## src/rtl/freq_meter_multi.sv

```systemverilog
// Multi-channel frequency meter: counts rising edges of NUM_CH asynchronous
// inputs over back-to-back gate windows and exposes saturated per-channel
// results through a registered channel-select readout.
module freq_meter_multi #(
  parameter  int NUM_CH = 4,
  parameter  int CNT_W  = 32,
  parameter  int CLK_HZ = 48000000,
  localparam int CH_W   = (NUM_CH > 1) ? $clog2(NUM_CH) : 1
) (
  input  logic              clk_48MHz,
  input  logic              rst_n,
  input  logic [NUM_CH-1:0] freq_in,
  input  logic              en,
  input  logic [1:0]        gate_sel,
  input  logic              freeze,
  input  logic [CH_W-1:0]   rd_ch,
  output logic [CNT_W-1:0]  rd_data,
  output logic              rd_ovf,
  output logic              done,
  output logic              valid,
  output logic              missed
);

  // The gate counter only ever holds G-1, which is always below CLK_HZ.
  localparam int GW = $clog2(CLK_HZ);
  localparam logic [GW-1:0] GLEN0 = GW'(CLK_HZ - 1);
  localparam logic [GW-1:0] GLEN1 = GW'(CLK_HZ / 10 - 1);
  localparam logic [GW-1:0] GLEN2 = GW'(CLK_HZ / 100 - 1);
  localparam logic [GW-1:0] GLEN3 = GW'(CLK_HZ / 1000 - 1);
  localparam logic [CNT_W-1:0] CNT_MAX = '1;

  typedef enum logic {IDLE, GATE} state_t;

  state_t            state;
  state_t            state_next;
  logic              load_gate;
  logic              last_cycle;
  logic              counting;
  logic [GW-1:0]     gate_cnt;
  logic [GW-1:0]     gate_reload;

  logic [NUM_CH-1:0] sync1;
  logic [NUM_CH-1:0] sync2;
  logic [NUM_CH-1:0] sync3;
  logic [NUM_CH-1:0] edge_det;

  logic [CNT_W-1:0]  cnt [NUM_CH];
  logic [NUM_CH-1:0] pend_ovf;
  logic [CNT_W-1:0]  cand [NUM_CH];
  logic [NUM_CH-1:0] cand_ovf;
  logic [CNT_W-1:0]  result [NUM_CH];
  logic [NUM_CH-1:0] result_ovf;

  // Two-flop synchroniser plus a delay flop per channel for edge detection.
  always_ff @(posedge clk_48MHz or negedge rst_n) begin
    if (!rst_n) begin
      sync1 <= '0;
      sync2 <= '0;
      sync3 <= '0;
    end else begin
      sync1 <= freq_in;
      sync2 <= sync1;
      sync3 <= sync2;
    end
  end

  assign edge_det = sync2 & ~sync3;

  // Window length for the currently selected gate; only used at a reload.
  always_comb begin
    gate_reload = GLEN0;
    case (gate_sel)
      2'd0:    gate_reload = GLEN0;
      2'd1:    gate_reload = GLEN1;
      2'd2:    gate_reload = GLEN2;
      default: gate_reload = GLEN3;
    endcase
  end

  // State register.
  always_ff @(posedge clk_48MHz or negedge rst_n) begin
    if (!rst_n) begin
      state <= IDLE;
    end else begin
      state <= state_next;
    end
  end

  // Next state and per-cycle control: counting cycle, last window cycle, reload.
  always_comb begin
    state_next = state;
    load_gate  = 1'b0;
    last_cycle = 1'b0;
    counting   = 1'b0;
    case (state)
      IDLE: begin
        if (en) begin
          state_next = GATE;
          load_gate  = 1'b1;
        end
      end
      GATE: begin
        if (!en) begin
          state_next = IDLE;
        end else if (gate_cnt == '0) begin
          last_cycle = 1'b1;
          load_gate  = 1'b1;
        end else begin
          counting = 1'b1;
        end
      end
      default: state_next = IDLE;
    endcase
  end

  // Gate counter: loaded at window start, counts down to the last window cycle.
  always_ff @(posedge clk_48MHz or negedge rst_n) begin
    if (!rst_n) begin
      gate_cnt <= '0;
    end else if (load_gate) begin
      gate_cnt <= gate_reload;
    end else if (counting) begin
      gate_cnt <= gate_cnt - 1'b1;
    end
  end

  // Saturating next count per channel; also the value committed at a window end.
  always_comb begin
    cand_ovf = '0;
    for (int i = 0; i < NUM_CH; i++) begin
      if (cnt[i] == CNT_MAX) begin
        cand[i]     = CNT_MAX;
        cand_ovf[i] = pend_ovf[i] | edge_det[i];
      end else begin
        cand[i]     = cnt[i] + CNT_W'(edge_det[i]);
        cand_ovf[i] = pend_ovf[i];
      end
    end
  end

  // Edge counters advance only on counting cycles and clear otherwise, which
  // covers IDLE, the window boundary and an aborted window alike.
  always_ff @(posedge clk_48MHz or negedge rst_n) begin
    if (!rst_n) begin
      for (int i = 0; i < NUM_CH; i++) begin
        cnt[i] <= '0;
      end
      pend_ovf <= '0;
    end else if (counting) begin
      for (int i = 0; i < NUM_CH; i++) begin
        cnt[i] <= cand[i];
      end
      pend_ovf <= cand_ovf;
    end else begin
      for (int i = 0; i < NUM_CH; i++) begin
        cnt[i] <= '0;
      end
      pend_ovf <= '0;
    end
  end

  // Commit on the last window cycle unless frozen; a frozen boundary is flagged.
  always_ff @(posedge clk_48MHz or negedge rst_n) begin
    if (!rst_n) begin
      for (int i = 0; i < NUM_CH; i++) begin
        result[i] <= '0;
      end
      result_ovf <= '0;
      done       <= 1'b0;
      valid      <= 1'b0;
      missed     <= 1'b0;
    end else begin
      done <= 1'b0;
      if (last_cycle) begin
        if (!freeze) begin
          for (int i = 0; i < NUM_CH; i++) begin
            result[i] <= cand[i];
          end
          result_ovf <= cand_ovf;
          done       <= 1'b1;
          valid      <= 1'b1;
          missed     <= 1'b0;
        end else begin
          missed <= 1'b1;
        end
      end
    end
  end

  // Registered readout; sees the pre-commit result when both happen together.
  always_ff @(posedge clk_48MHz or negedge rst_n) begin
    if (!rst_n) begin
      rd_data <= '0;
      rd_ovf  <= 1'b0;
    end else if (32'(rd_ch) < NUM_CH) begin
      rd_data <= result[rd_ch];
      rd_ovf  <= result_ovf[rd_ch];
    end else begin
      rd_data <= '0;
      rd_ovf  <= 1'b0;
    end
  end

endmodule

```

## config.mk

```make
export PLATFORM = asap7
export DESIGN_NAME = freq_meter_multi
export DESIGN_NICKNAME = d
export VERILOG_FILES = /design/src/rtl/freq_meter_multi.sv
export SDC_FILE = /design/constraint.sdc
export NUM_CORES = 1
export LEC_CHECK = 0
export ABC_CLOCK_PERIOD_IN_PS = 740
export BUFFER_PORTS_ARGS = -buffer_cell BUFx4_ASAP7_75t_R
export CORE_MARGIN = 1
export CORE_UTILIZATION = 44
export CORNER = WC
export CTS_CLUSTER_DIAMETER = 50
export DETAILED_ROUTE_END_ITERATION = 16
export SYNTH_ARGS = -nofsm -noshare
export SYNTH_HDL_FRONTEND = slang
export SYNTH_SLANG_ARGS = --single-unit
```

## constraint.sdc

```tcl
# times in ps, capacitances in fF
create_clock -name clk_48MHz -period 740 [get_ports clk_48MHz]
set_input_delay 111 -clock clk_48MHz [delete_from_list [all_inputs] [get_ports clk_48MHz]]
set_output_delay 111 -clock clk_48MHz [all_outputs]
set_load 0.5 [all_outputs]
```

==> results of run 1 <==
## flip-flops by register name, indices dropped and copies added, names as in the netlist
register,flops
result,128
done,1
sync3,4
rd_ovf,1
result_ovf,4
sync1,4
rd_data,32
missed,1
valid,1
gate_cnt,26
state,1
pend_ovf,4
cnt,128
sync2,4
## Yosys cell counts (2+ instances only)
cell         count
AND2x2          67
AND2x4           2
AND3x1          33
AND4x1          25
AND5x1          12
AO21x1         149
AO221x1          7
AO31x2           3
AO32x1           2
AOI21x1         13
AOI221x1         2
AOI22x1          4
BUFx2           91
BUFx3           16
BUFx4f           2
BUFx6f           2
DFFASRHQNx1    339
INVx1          168
NAND2x1         64
NAND3x1          4
NOR2x1          58
NOR3x1           8
OA211x2         36
OA21x2         137
OA22x2          44
OA31x2          30
OAI21x1         73
OR2x2           37
OR3x1           85
OR4x1           84
OR5x1           43
XNOR2x2         28
XOR2x2          65
## repair_timing
action,4_1_cts,5_1_grt
hold buffers,5,0
hold endpoints to repair,74,0
setup endpoints to repair,0,0
## per-stage QoR
stage | instance area [um^2] | power (mW) | util, % | std cells | worst slack [ps]
after floorplan | 283 | 0.343 | - | 2084 | 242
after global placement | 288 | 0.364 | 47.6 | 2235 | 145
after detailed placement | 288 | 0.364 | 47.6 | 2235 | 142
after CTS | 297 | 0.704 | 49.2 | 2280 | 128
after global routing | 297 | 0.722 | 49.2 | 2280 | 102
final | 297 | 0.700 | 49.2 | 2280 | 124
## per-layer routing
layer / track usage [%] / wire length (um) / vias to the layer above
M1: - / - / 6474
M2: 26.1 / 2420 / 10600
M3: 19.9 / 2940 / 1091
M4: 1.57 / 543 / 68
M5: 0.964 / 84 / 0
M6: 0 / 0 / 0
M7: 0 / 0 / -
## path summary, 6_finish.rpt
| kind | startpoint | endpoint | slack [ps] | cells past startpoint |
|---|---|---|---|---|
| hold / removal | rst_n | result[59] | 8 | 2 |
| max in group asynchronous | rst_n | result[77] | 502 | 3 |
| min in group clk_48MHz | freq_in[3] | sync1[3] | 15 | 2 |
| setup reg to reg | cnt[5] | result[29] | 124 | 6 |
| setup / recovery | cnt[5] | result[29] | 124 | 6 |
| hold reg to reg | sync1[3] | sync2[3] | 67 | 1 |
## final cells by class
class | count | area [um^2] | share of cell area [%]
multi-input cells | 1125 | 124 | 41.6
clock buffers | 32 | 8.24 | 2.77
inverters | 169 | 7.41 | 2.49
tie cells | 339 | 14.8 | 4.98
clock inverters | 8 | 0.744 | 0.250
well taps | 182 | 5.31 | 1.78
flip-flops and latches | 339 | 129 | 43.2
repair buffers | 86 | 8.70 | 2.93
## kinds of logic (layout without fill, tap and decap cells)
logic type / count (synthesis) / in the layout / share of synthesized area (%)
other cells: 1 / 339 / 0.0163
buf+inv: 281 / 295 / 6.04
simple gates: 527 / 527 / 18.9
xor+xnor: 93 / 93 / 5.55
compound gates: 505 / 505 / 21.6
flops: 339 / 339 / 47.9
## power by group
part	switching [mW]	internal [mW]
clock	0.155	0.186
combinational	0.0441	0.0237
sequential	0.00836	0.280
total	0.208	0.489
==> results.md, run 1 <==
* PwrDens at 2350 nW/um^2
* Fraction of layout cells with a size suffix above 1 at between 20 and 30%
* Root Driver: BUFx8
* Port buffer count at 47
* Vias in the first global route at 15,500
* Clock period minus worst slack at around 620 ps
* Worst EP required at 835 ps
* I/O pin count at 48
* Crit path largest cell delay at between 100 and 150 ps
* Yosys warns at 1
* Number of CTS-inserted buffers at 22
* Die X at 26.7 um
* Max Slew Vio Count at 0
* Die area at about 700 um^2
* Main synth FF type: DFFASRHQNx1
* Synth Register Bits at 339
* Core Region at 605 um^2
* Initial DRC Count at about 600
* Placer congestion estimate at 0.584
* DR vias/cell at 8.00
* Postcts setup bufs at 0
* Share of the synthesized area in the top cell type at 47.9%
* Antenna-violating nets left at 0
* Crit path arrival time at 711 ps
* Achievable frequency at about 1600 MHz
* Hold WS at 7.53 ps
* Status: finished clean
* Highest-count cells in the layout ignoring fill and taps: 339 x DFFASRHQNx1, 339 x TIEHIx1, 168 x INVx1
* Slowest cell on the critical path: AND4x1
* Syn-to-layout area delta at 10.8%
* Drt pass-1 iters at 5
* Relative slew slack at 14.5%
* Post-DP HPWL at 4.27 mm
* Fin crit share at 83.3%
* Starting density of the core at approximately 44%
* Routed WL per cell at 2.63 um
* Cells after Synth at 1,746
* Final setup viols at 0
* Fillcell total at 3,033
* Chip height at ~27 um
* Post-synth top area cell: DFFASRHQNx1
* RSZ-0062 raised after global routing: no
* Max Clock Skew at around 14 ps
* Sink Count at 339
* Critical setup path kind: reg -> reg
* Crit-path max FO at 20
* CTS tree: built
* Row cnt at roughly 90
* Max clock buf depth at 3
* MaxCap Viol Count at 0
* Fin Setup TNS at 0 ps
* Largest cells by area after synthesis: DFFASRHQNx1 48%, OA21x2 5.2%, AO21x1 4.9%, XOR2x2 3.9%, OR4x1 3.2%
* Fin nets at 2,094
* Crit path buf inv count at 1
* Sequential area share after synthesis at 47.9%
* Overflow after GRT at 0
* Worst-Margin Slew at 274 ps
* Worst-skew pair later-pin latency at 135 ps
* Static Leakage at 3060 nW
* Post-CTS resize count at 0
* H-tree depth at 1
* First-pass GRT wire length at 8.98 mm
* Total track usage at 9.91%
* Vias at 18,200
* Peak VDD IR at around 0.0013 V
* Final wirelength at 5.99 mm
* Asr flop ratio synth at 100%
* Fin. Hold Viols at 0
* Netlist cell types at 46
* Ant. Diodes at 0
* Critical path's top delay family: simple AND/OR/NAND/NOR gates
* Sequence of cells on the critical path: OR5x1 > NOR3x1 > AND4x1 > BUFx5 > AO221x1 > OA21x2
* Syn Area/Cell at 0.154 um^2
* Worst Setup End Kind: flop
* Largest net degree at the start of global routing at 85
* Type of the worst min-delay path: in -> async
* Crit start category: flop
* Clk slew on worst S/H paths at roughly 23 ps
* DRC at 0
* Cell area after synthesis at between 200 and 300 um^2
(Power assumes the default switching activity.)
==> run 2, diff against run 1 <==
- ABC_AREA: not set -> 1
- ABC_CLOCK_PERIOD_IN_PS: 740 -> 600
- clock period: 740 -> 600 ps (I/O delays scaled with it)
==> run 2 against run 1 <==
Register-to-register slack worse by 88 ps. Critical path depth increased by 3. Cell area grew 17%. Sequential power grew 25%. Non-clock buffer count increased by 28. Via count increased by 14%. Synthesized area rose by 18%. Cell count grew 33%. Maximum frequency grew 9.2%. Global-route usage up 0.16 points. Power up 31%.
==> results.md, run 2 <==
* Synth cell count leaders: 405 x NOR2x1, 403 x NAND2x1, 339 x DFFASRHQNx1
* Achievable frequency at 1770 MHz (+9.2%)
* Sink Count at 339 (unchanged)
* Post-DP HPWL at 5.35 mm (+25%)
* Overflow after GRT at 0 (unchanged)
* Final setup viols at 0 (unchanged)
* Crit start category: flop
* Critical path's top delay family: simple AND/OR/NAND/NOR gates
* Worst-Margin Slew at 228 ps (-45.6 ps)
* Port buffer count at 47 (unchanged)
* Netlist cell types at 34 (-26%)
* Max clock buf depth at 3 (unchanged)
* Clock period minus worst slack at 565 ps (-51.7 ps)
* Highest-count cells in the layout ignoring fill and taps: 405 x NOR2x1, 403 x NAND2x1, 339 x DFFASRHQNx1, 339 x TIEHIx1, 321 x INVx1
* Starting density of the core at 44.2% (-0.15 points)
* Peak VDD IR at 0.00241 V (+83%)
* Crit path arrival time at 658 ps (-54 ps)
* Total track usage at 10.1% (+0.16 points)
* Crit path largest cell delay at 116 ps (-6 ps)
* Share of the synthesized area in the top cell type at 40.6% (-7.3 points)
* Fin nets at 2,773 (+32%)
* Syn-to-layout area delta at 10.1%
* Root Driver: BUFx8
* Crit-path max FO at 24 (+20%)
* Max Slew Vio Count at 0 (unchanged)
* Largest cells by area after synthesis: DFFASRHQNx1 41%, NOR2x1 11%, NAND2x1 11%, OAI21x1 11%, INVx1 4.4%
* Cell area after synthesis at 317 um^2 (+18%)
* H-tree depth at 1 (unchanged)
* Status: finished clean
* Synth Register Bits at 339 (unchanged)
* First-pass GRT wire length at 10.7 mm (+19%)
* Row cnt at 99 (+8.8%)
* PwrDens at 2630 nW/um^2 (+12%)
* Vias in the first global route at 18,700 (+21%)
* Main synth FF type: DFFASRHQNx1
* Vias at 20,800 (+14%)
* Worst Setup End Kind: flop
* MaxCap Viol Count at 0 (unchanged)
* Core Region at 716 um^2 (+18%)
* Final core utilization at 48.7% (-0.46 points)
* Relative slew slack at 28.7% (+14 points)
* Chip height at 28.8 um (+8.0%)
* RSZ-0062 raised after global routing: no
* Final wirelength at 6.96 mm (+16%)
* Commonest non-fill, non-tap cell in the layout: NOR2x1
* Dpl cell area at 339 um^2 (+18%)
* Placer congestion estimate at 0.583 (-0.17%)
* Postcts setup bufs at 0 (unchanged)
* Fraction of layout cells with a size suffix above 1 at 13.6% (-14 points)
* Biggest regs: cnt x128, result x128, rd_data x32
* Die area at 831 um^2 (+17%)
* Static Leakage at 3340 nW (+9.0%)
* Initial DRC Count at 376 (-38%)
* Ant. Diodes at 0 (unchanged)
* Asr flop ratio synth at 100% (unchanged)
* Routed WL per cell at 2.30 um (-12%)
* Fin Setup TNS at 0 ps (unchanged)
* DRC at 0 (unchanged)
* Max Clock Skew at 17.6 ps (+3.36 ps)
* Slowest cell on the critical path: DFFASRHQNx1
* Worst EP required at 693 ps (-142 ps)
* Cells after Synth at 2,385 (+37%)
* I/O pin count at 48 (unchanged)
* Sequence of cells on the critical path: NAND2x2 > NOR2x2 > NAND2x2 > NOR2x2 > NAND3x2 > NAND2x2 > BUFx6f > BUFx6f > NOR2x1
* Drt pass-1 iters at 4 (-1)
* Final Instance Area at 349 um^2 (+17%)
* Syn Area/Cell at 0.133 um^2 (-14%)
* Most numerous cell in the Yosys netlist: NOR2x1
* Crit path buf inv count at 2 (+1)
* Most frequent CP cell: NAND2x2
* DR vias/cell at 6.86 (-14%)
* Type of the worst min-delay path: in -> reg
* Post-layout total power at 0.916 mW (+31%)
* Die X at 28.8 um (+8.0%)
* Hold WS at 12.7 ps (+5.19 ps)
* Yosys warns at 1 (unchanged)
* Critical setup path kind: reg -> reg
* Post-synth top area cell: DFFASRHQNx1
* Largest net degree at the start of global routing at 65 (-24%)
* Fin crit share at 94.1% (+11 points)
* Sequential area share after synthesis at 40.6% (-7.3 points)
* Antenna-violating nets left at 0 (unchanged)
* Clk slew on worst S/H paths at 23 ps (about the same)
* Number of CTS-inserted buffers at 22 (unchanged)
* CTS tree: built
* Fin. Hold Viols at 0 (unchanged)
* Worst-skew pair later-pin latency at 136 ps (+2 ps)
run 2: cell types whose count changed in the layout (fill, tap and decap cells not counted), moves of 77 or more:
cell / previous run / this run
NOR2x1: 58 / 405
NAND2x1: 64 / 403
OR3x1: 85 / 8
OR4x1: 84 / 0
OAI21x1: 73 / 289
INVx1: 168 / 321
OA21x2: 137 / 51
run 2: layer usage:
layer	up-vias	routed length, um	track usage (%)
M2	12000	2740	24.6
M3	895	3630	21.7
M4	65	505	1.46
M5	0	90	0.983
M6	0	0	0
M7	-	0	0
M1	7814	-	-
run 2: path summary, 6_finish.rpt:
check / startpoint / endpoint / slack (ps) / cells past startpoint
max: gate_cnt[2] / cnt[96] / 35 / 9
min reg2reg: sync1[0] / sync2[0] / 67 / 1
min in group asynchronous: rst_n / rd_data[10] / 27 / 3
max in group asynchronous: rst_n / gate_cnt[20] / 473 / 3
min: gate_sel[1] / gate_cnt[9] / 13 / 3
max reg2reg: gate_cnt[2] / cnt[96] / 35 / 9
run 2: area by class of cell:
type                       instances  area, um^2
sequential                       339         129
tap                              248        7.23
fill                            3835         367
clock inverter                     7       0.656
inverter                         328        14.6
multi-input combinational       1617         163
timing repair buffer             114        11.7
tie                              339        14.8
clock buffer                      33        8.60
run 2: cell families after synthesis:
| family | synth area share, % |
|---|---|
| other | 0.0138 |
| AO/OA/AOI/OAI | 18.3 |
| buffers and inverters | 8.05 |
| AND/OR/NAND/NOR | 31.6 |
| XOR/XNOR | 1.47 |
| flip-flops | 40.6 |
run 2: metrics by stage:
stage / cells / worst slack, ps
global placement: 2975 / 57.2
global route: 3025 / 16.3
detailed placement: 2975 / 52.7
floorplan: 2723 / 114
finish: 3025 / 35.5
CTS: 3025 / 45.0
run 2: what timing repair did:
| action | 4_1_cts | 5_1_grt |
|---|---|---|
| hold endpoints to repair | 66 | 0 |
| hold buffers | 10 | 0 |
| endpoints found under the setup margin | 0 | 0 |
run 2: where the power goes:
part | internal [mW] | switching, mW
Combinational | 0.0413 | 0.0773
Sequential | 0.346 | 0.0141
Clock | 0.239 | 0.195
run 2: worst min-delay path, cell delays in order:
cell	delay, ps
BUFx4	39
OAI21x1	25
NAND2x1	14
==> run 3, diff against run 2 <==
- CORE_UTILIZATION: 44 -> 30
- PLACE_DENSITY: not set -> 0.56
- SLEW_MARGIN: not set -> 20
==> run 3 against run 2 <==
Via count is 2.5% lower. Setup slack better by 11 ps. Critical endpoint is now result[124]. Die area grew 43%. Non-clock buffer count fell by 2. Routed wire length grew 1.9%. Register-to-register slack improved by 11 ps. Critical path type unchanged.
==> results.md, run 3 (synthesis results as in run 2) <==
* Status: finished clean
* Initial DRC Count at 380 (+1.1%)
* Final worst setup slack at 46.8 ps (+11.4 ps)
* Placer congestion estimate at 0.563 (-3.4%)
* Syn-to-layout area delta at 10.6%
* Post-layout total power at 0.912 mW (-0.51%)
* Starting density of the core at 30.1% (-14 points)
* Slowest cell on the critical path: DFFASRHQNx1
* Core Region at 1050 um^2 (+47%)
* Crit path largest cell delay at 114 ps (-2 ps)
* Routed WL per cell at 2.31 um (+0.25%)
* Type of the worst min-delay path: in -> async
* Achievable frequency at 1810 MHz (+2.1%)
* CTS tree: built
* Most frequent CP cell: NAND2x2
* Biggest regs: cnt x128, result x128, rd_data x32
* Placed Instances at 3,023 (+1.6%)
* Row cnt at 120 (+21%)
* Port buffer count at 47 (unchanged)
* Clk slew on worst S/H paths at 22 ps (about the same)
* Max clock buf depth at 3 (unchanged)
* Root Driver: BUFx8
* Highest-count cells in the layout ignoring fill and taps: 405 x NOR2x1, 403 x NAND2x1, 339 x DFFASRHQNx1, 339 x TIEHIx1, 321 x INVx1
* Worst EP required at 722 ps (+29 ps)
* Crit-path max FO at 28 (+17%)
* Chip height at 34.5 um (+20%)
* FF-to-FF Start: gate_cnt[2]
* Die X at 34.5 um (+20%)
* Relative slew slack at 26.0% (-2.7 points)
* Final setup viols at 0 (unchanged)
* Crit path arrival time at 675 ps (+17 ps)
* Fin nets at 2,771 (-0.072%)
* MaxCap Viol Count at 0 (unchanged)
* Total track usage at 7.13% (-2.9 points)
* Overflow after GRT at 0 (unchanged)
* DRC at 0 (unchanged)
* Post-DP HPWL at 5.43 mm (+1.4%)
* Crit start category: flop
* Critical setup path kind: reg -> reg
* Clock period minus worst slack at 553 ps (-11.4 ps)
* Ant. Diodes at 0 (unchanged)
* Fraction of layout cells with a size suffix above 1 at 13.5% (-0.093 points)
* Pre-CTS WS at 54.0 ps (+1.35 ps)
* Vias at 20,200 (-2.5%)
* Die area at 1190 um^2 (+43%)
* Final core utilization at 33.3% (-15 points)
* Worst Setup End Kind: flop
* Layout Cells excl Fill at 3,075 (+1.7%)
* PwrDens at 2600 nW/um^2 (-0.91%)
* DR vias/cell at 6.59 (-4.1%)
* Routed wl M4 at 342 um (-32%)
* Commonest non-fill, non-tap cell in the layout: NOR2x1
* First-pass GRT wire length at 10.7 mm (+0.54%)
* Static Leakage at 3330 nW (-0.33%)
* Fin crit share at 92.2% (-1.9 points)
* DR WL M3 at 3.60 mm (-0.94%)
* Worst-Margin Slew at 237 ps (+8.69 ps)
* Drt pass-1 iters at 4 (unchanged)
* Number of CTS-inserted buffers at 22 (unchanged)
* H-tree depth at 1 (unchanged)
* Antenna-violating nets left at 0 (unchanged)
* I/O pin count at 48 (unchanged)
* Worst setup startpoint: gate_cnt[2]
* Worst-skew pair later-pin latency at 143 ps (+6 ps)
* Peak VDD IR at 0.00309 V (+28%)
* Sink Count at 339 (unchanged)
* Max Clock Skew at 18.3 ps (+0.724 ps)
* Routed length on M2 at 3.06 mm (+12%)
* Largest net degree at the start of global routing at 75 (+15%)
* RSZ-0062 raised after global routing: no
* Max Slew Vio Count at 0 (unchanged)
* Fin Setup TNS at 0 ps (unchanged)
* Vias in the first global route at 18,100 (-3.0%)
* Fin. Hold Viols at 0 (unchanged)
* Final wirelength at 7.10 mm (+1.9%)
* Fillcell total at 5,098 (+33%)
* Sequence of cells on the critical path: NAND2x2 > NOR2x2 > NAND2x2 > NOR2x2 > NAND3x2 > NOR3x2 > BUFx3 > NAND2x1 > NAND2x2
* Postcts setup bufs at 0 (unchanged)
## run 3: cell type report
class / instances / area, um^2 / area share (%)
inverter: 328 / 14.6 / 4.16
clock buffer: 32 / 8.18 / 2.34
clock inverter: 7 / 0.962 / 0.275
timing repair buffer: 112 / 11.7 / 3.34
sequential: 339 / 129 / 36.7
tap: 301 / 8.78 / 2.51
tie: 339 / 14.8 / 4.23
multi-input combinational: 1617 / 163 / 46.5
## run 3: layer usage
layer	vias up	share of wire, %	global-route usage [%]
M1	7809	-	-
M2	11800	43	18.0
M3	628	51	14.8
M4	59	4.8	1.08
M5	0	1.4	0.743
M6	0	0	0
M7	-	0	0
## run 3: timing repair
| item | CTS | global route |
|---|---|---|
| endpoints found under the hold margin | 65 | 0 |
| hold buffers | 11 | 0 |
| setup endpoints to repair | 0 | 0 |
## run 3: worst paths after layout
check	end	cells after the start	slack, ps
hold / removal	cnt[61]	3	14
max in group asynchronous	cnt[76]	3	476
min in group clk_48MHz	sync1[0]	3	15
hold reg to reg	sync2[1]	1	67
setup / recovery	result[124]	9	47
setup reg to reg	result[124]	9	47
## run 3: worst max-delay path: cells and delay by family (launching register included)
family        cells  cell delay (ps)
buf+inv           1               84
simple gates      8              317
flops             1              114
## run 3: metrics by stage
step                hold slack [ps]  cell area [um^2]
CTS                            7.51               350
global placement               68.1               340
detailed placement             68.1               340
floorplan                      61.8               331
finish                         14.5               350
global route                   5.46               350
## run 3: report_power, final
part / switching, mW / internal (mW) / leakage (nW)
sequential: 0.0138 / 0.346 / 676
clock: 0.199 / 0.229 / 188
combinational: 0.0778 / 0.0428 / 2460
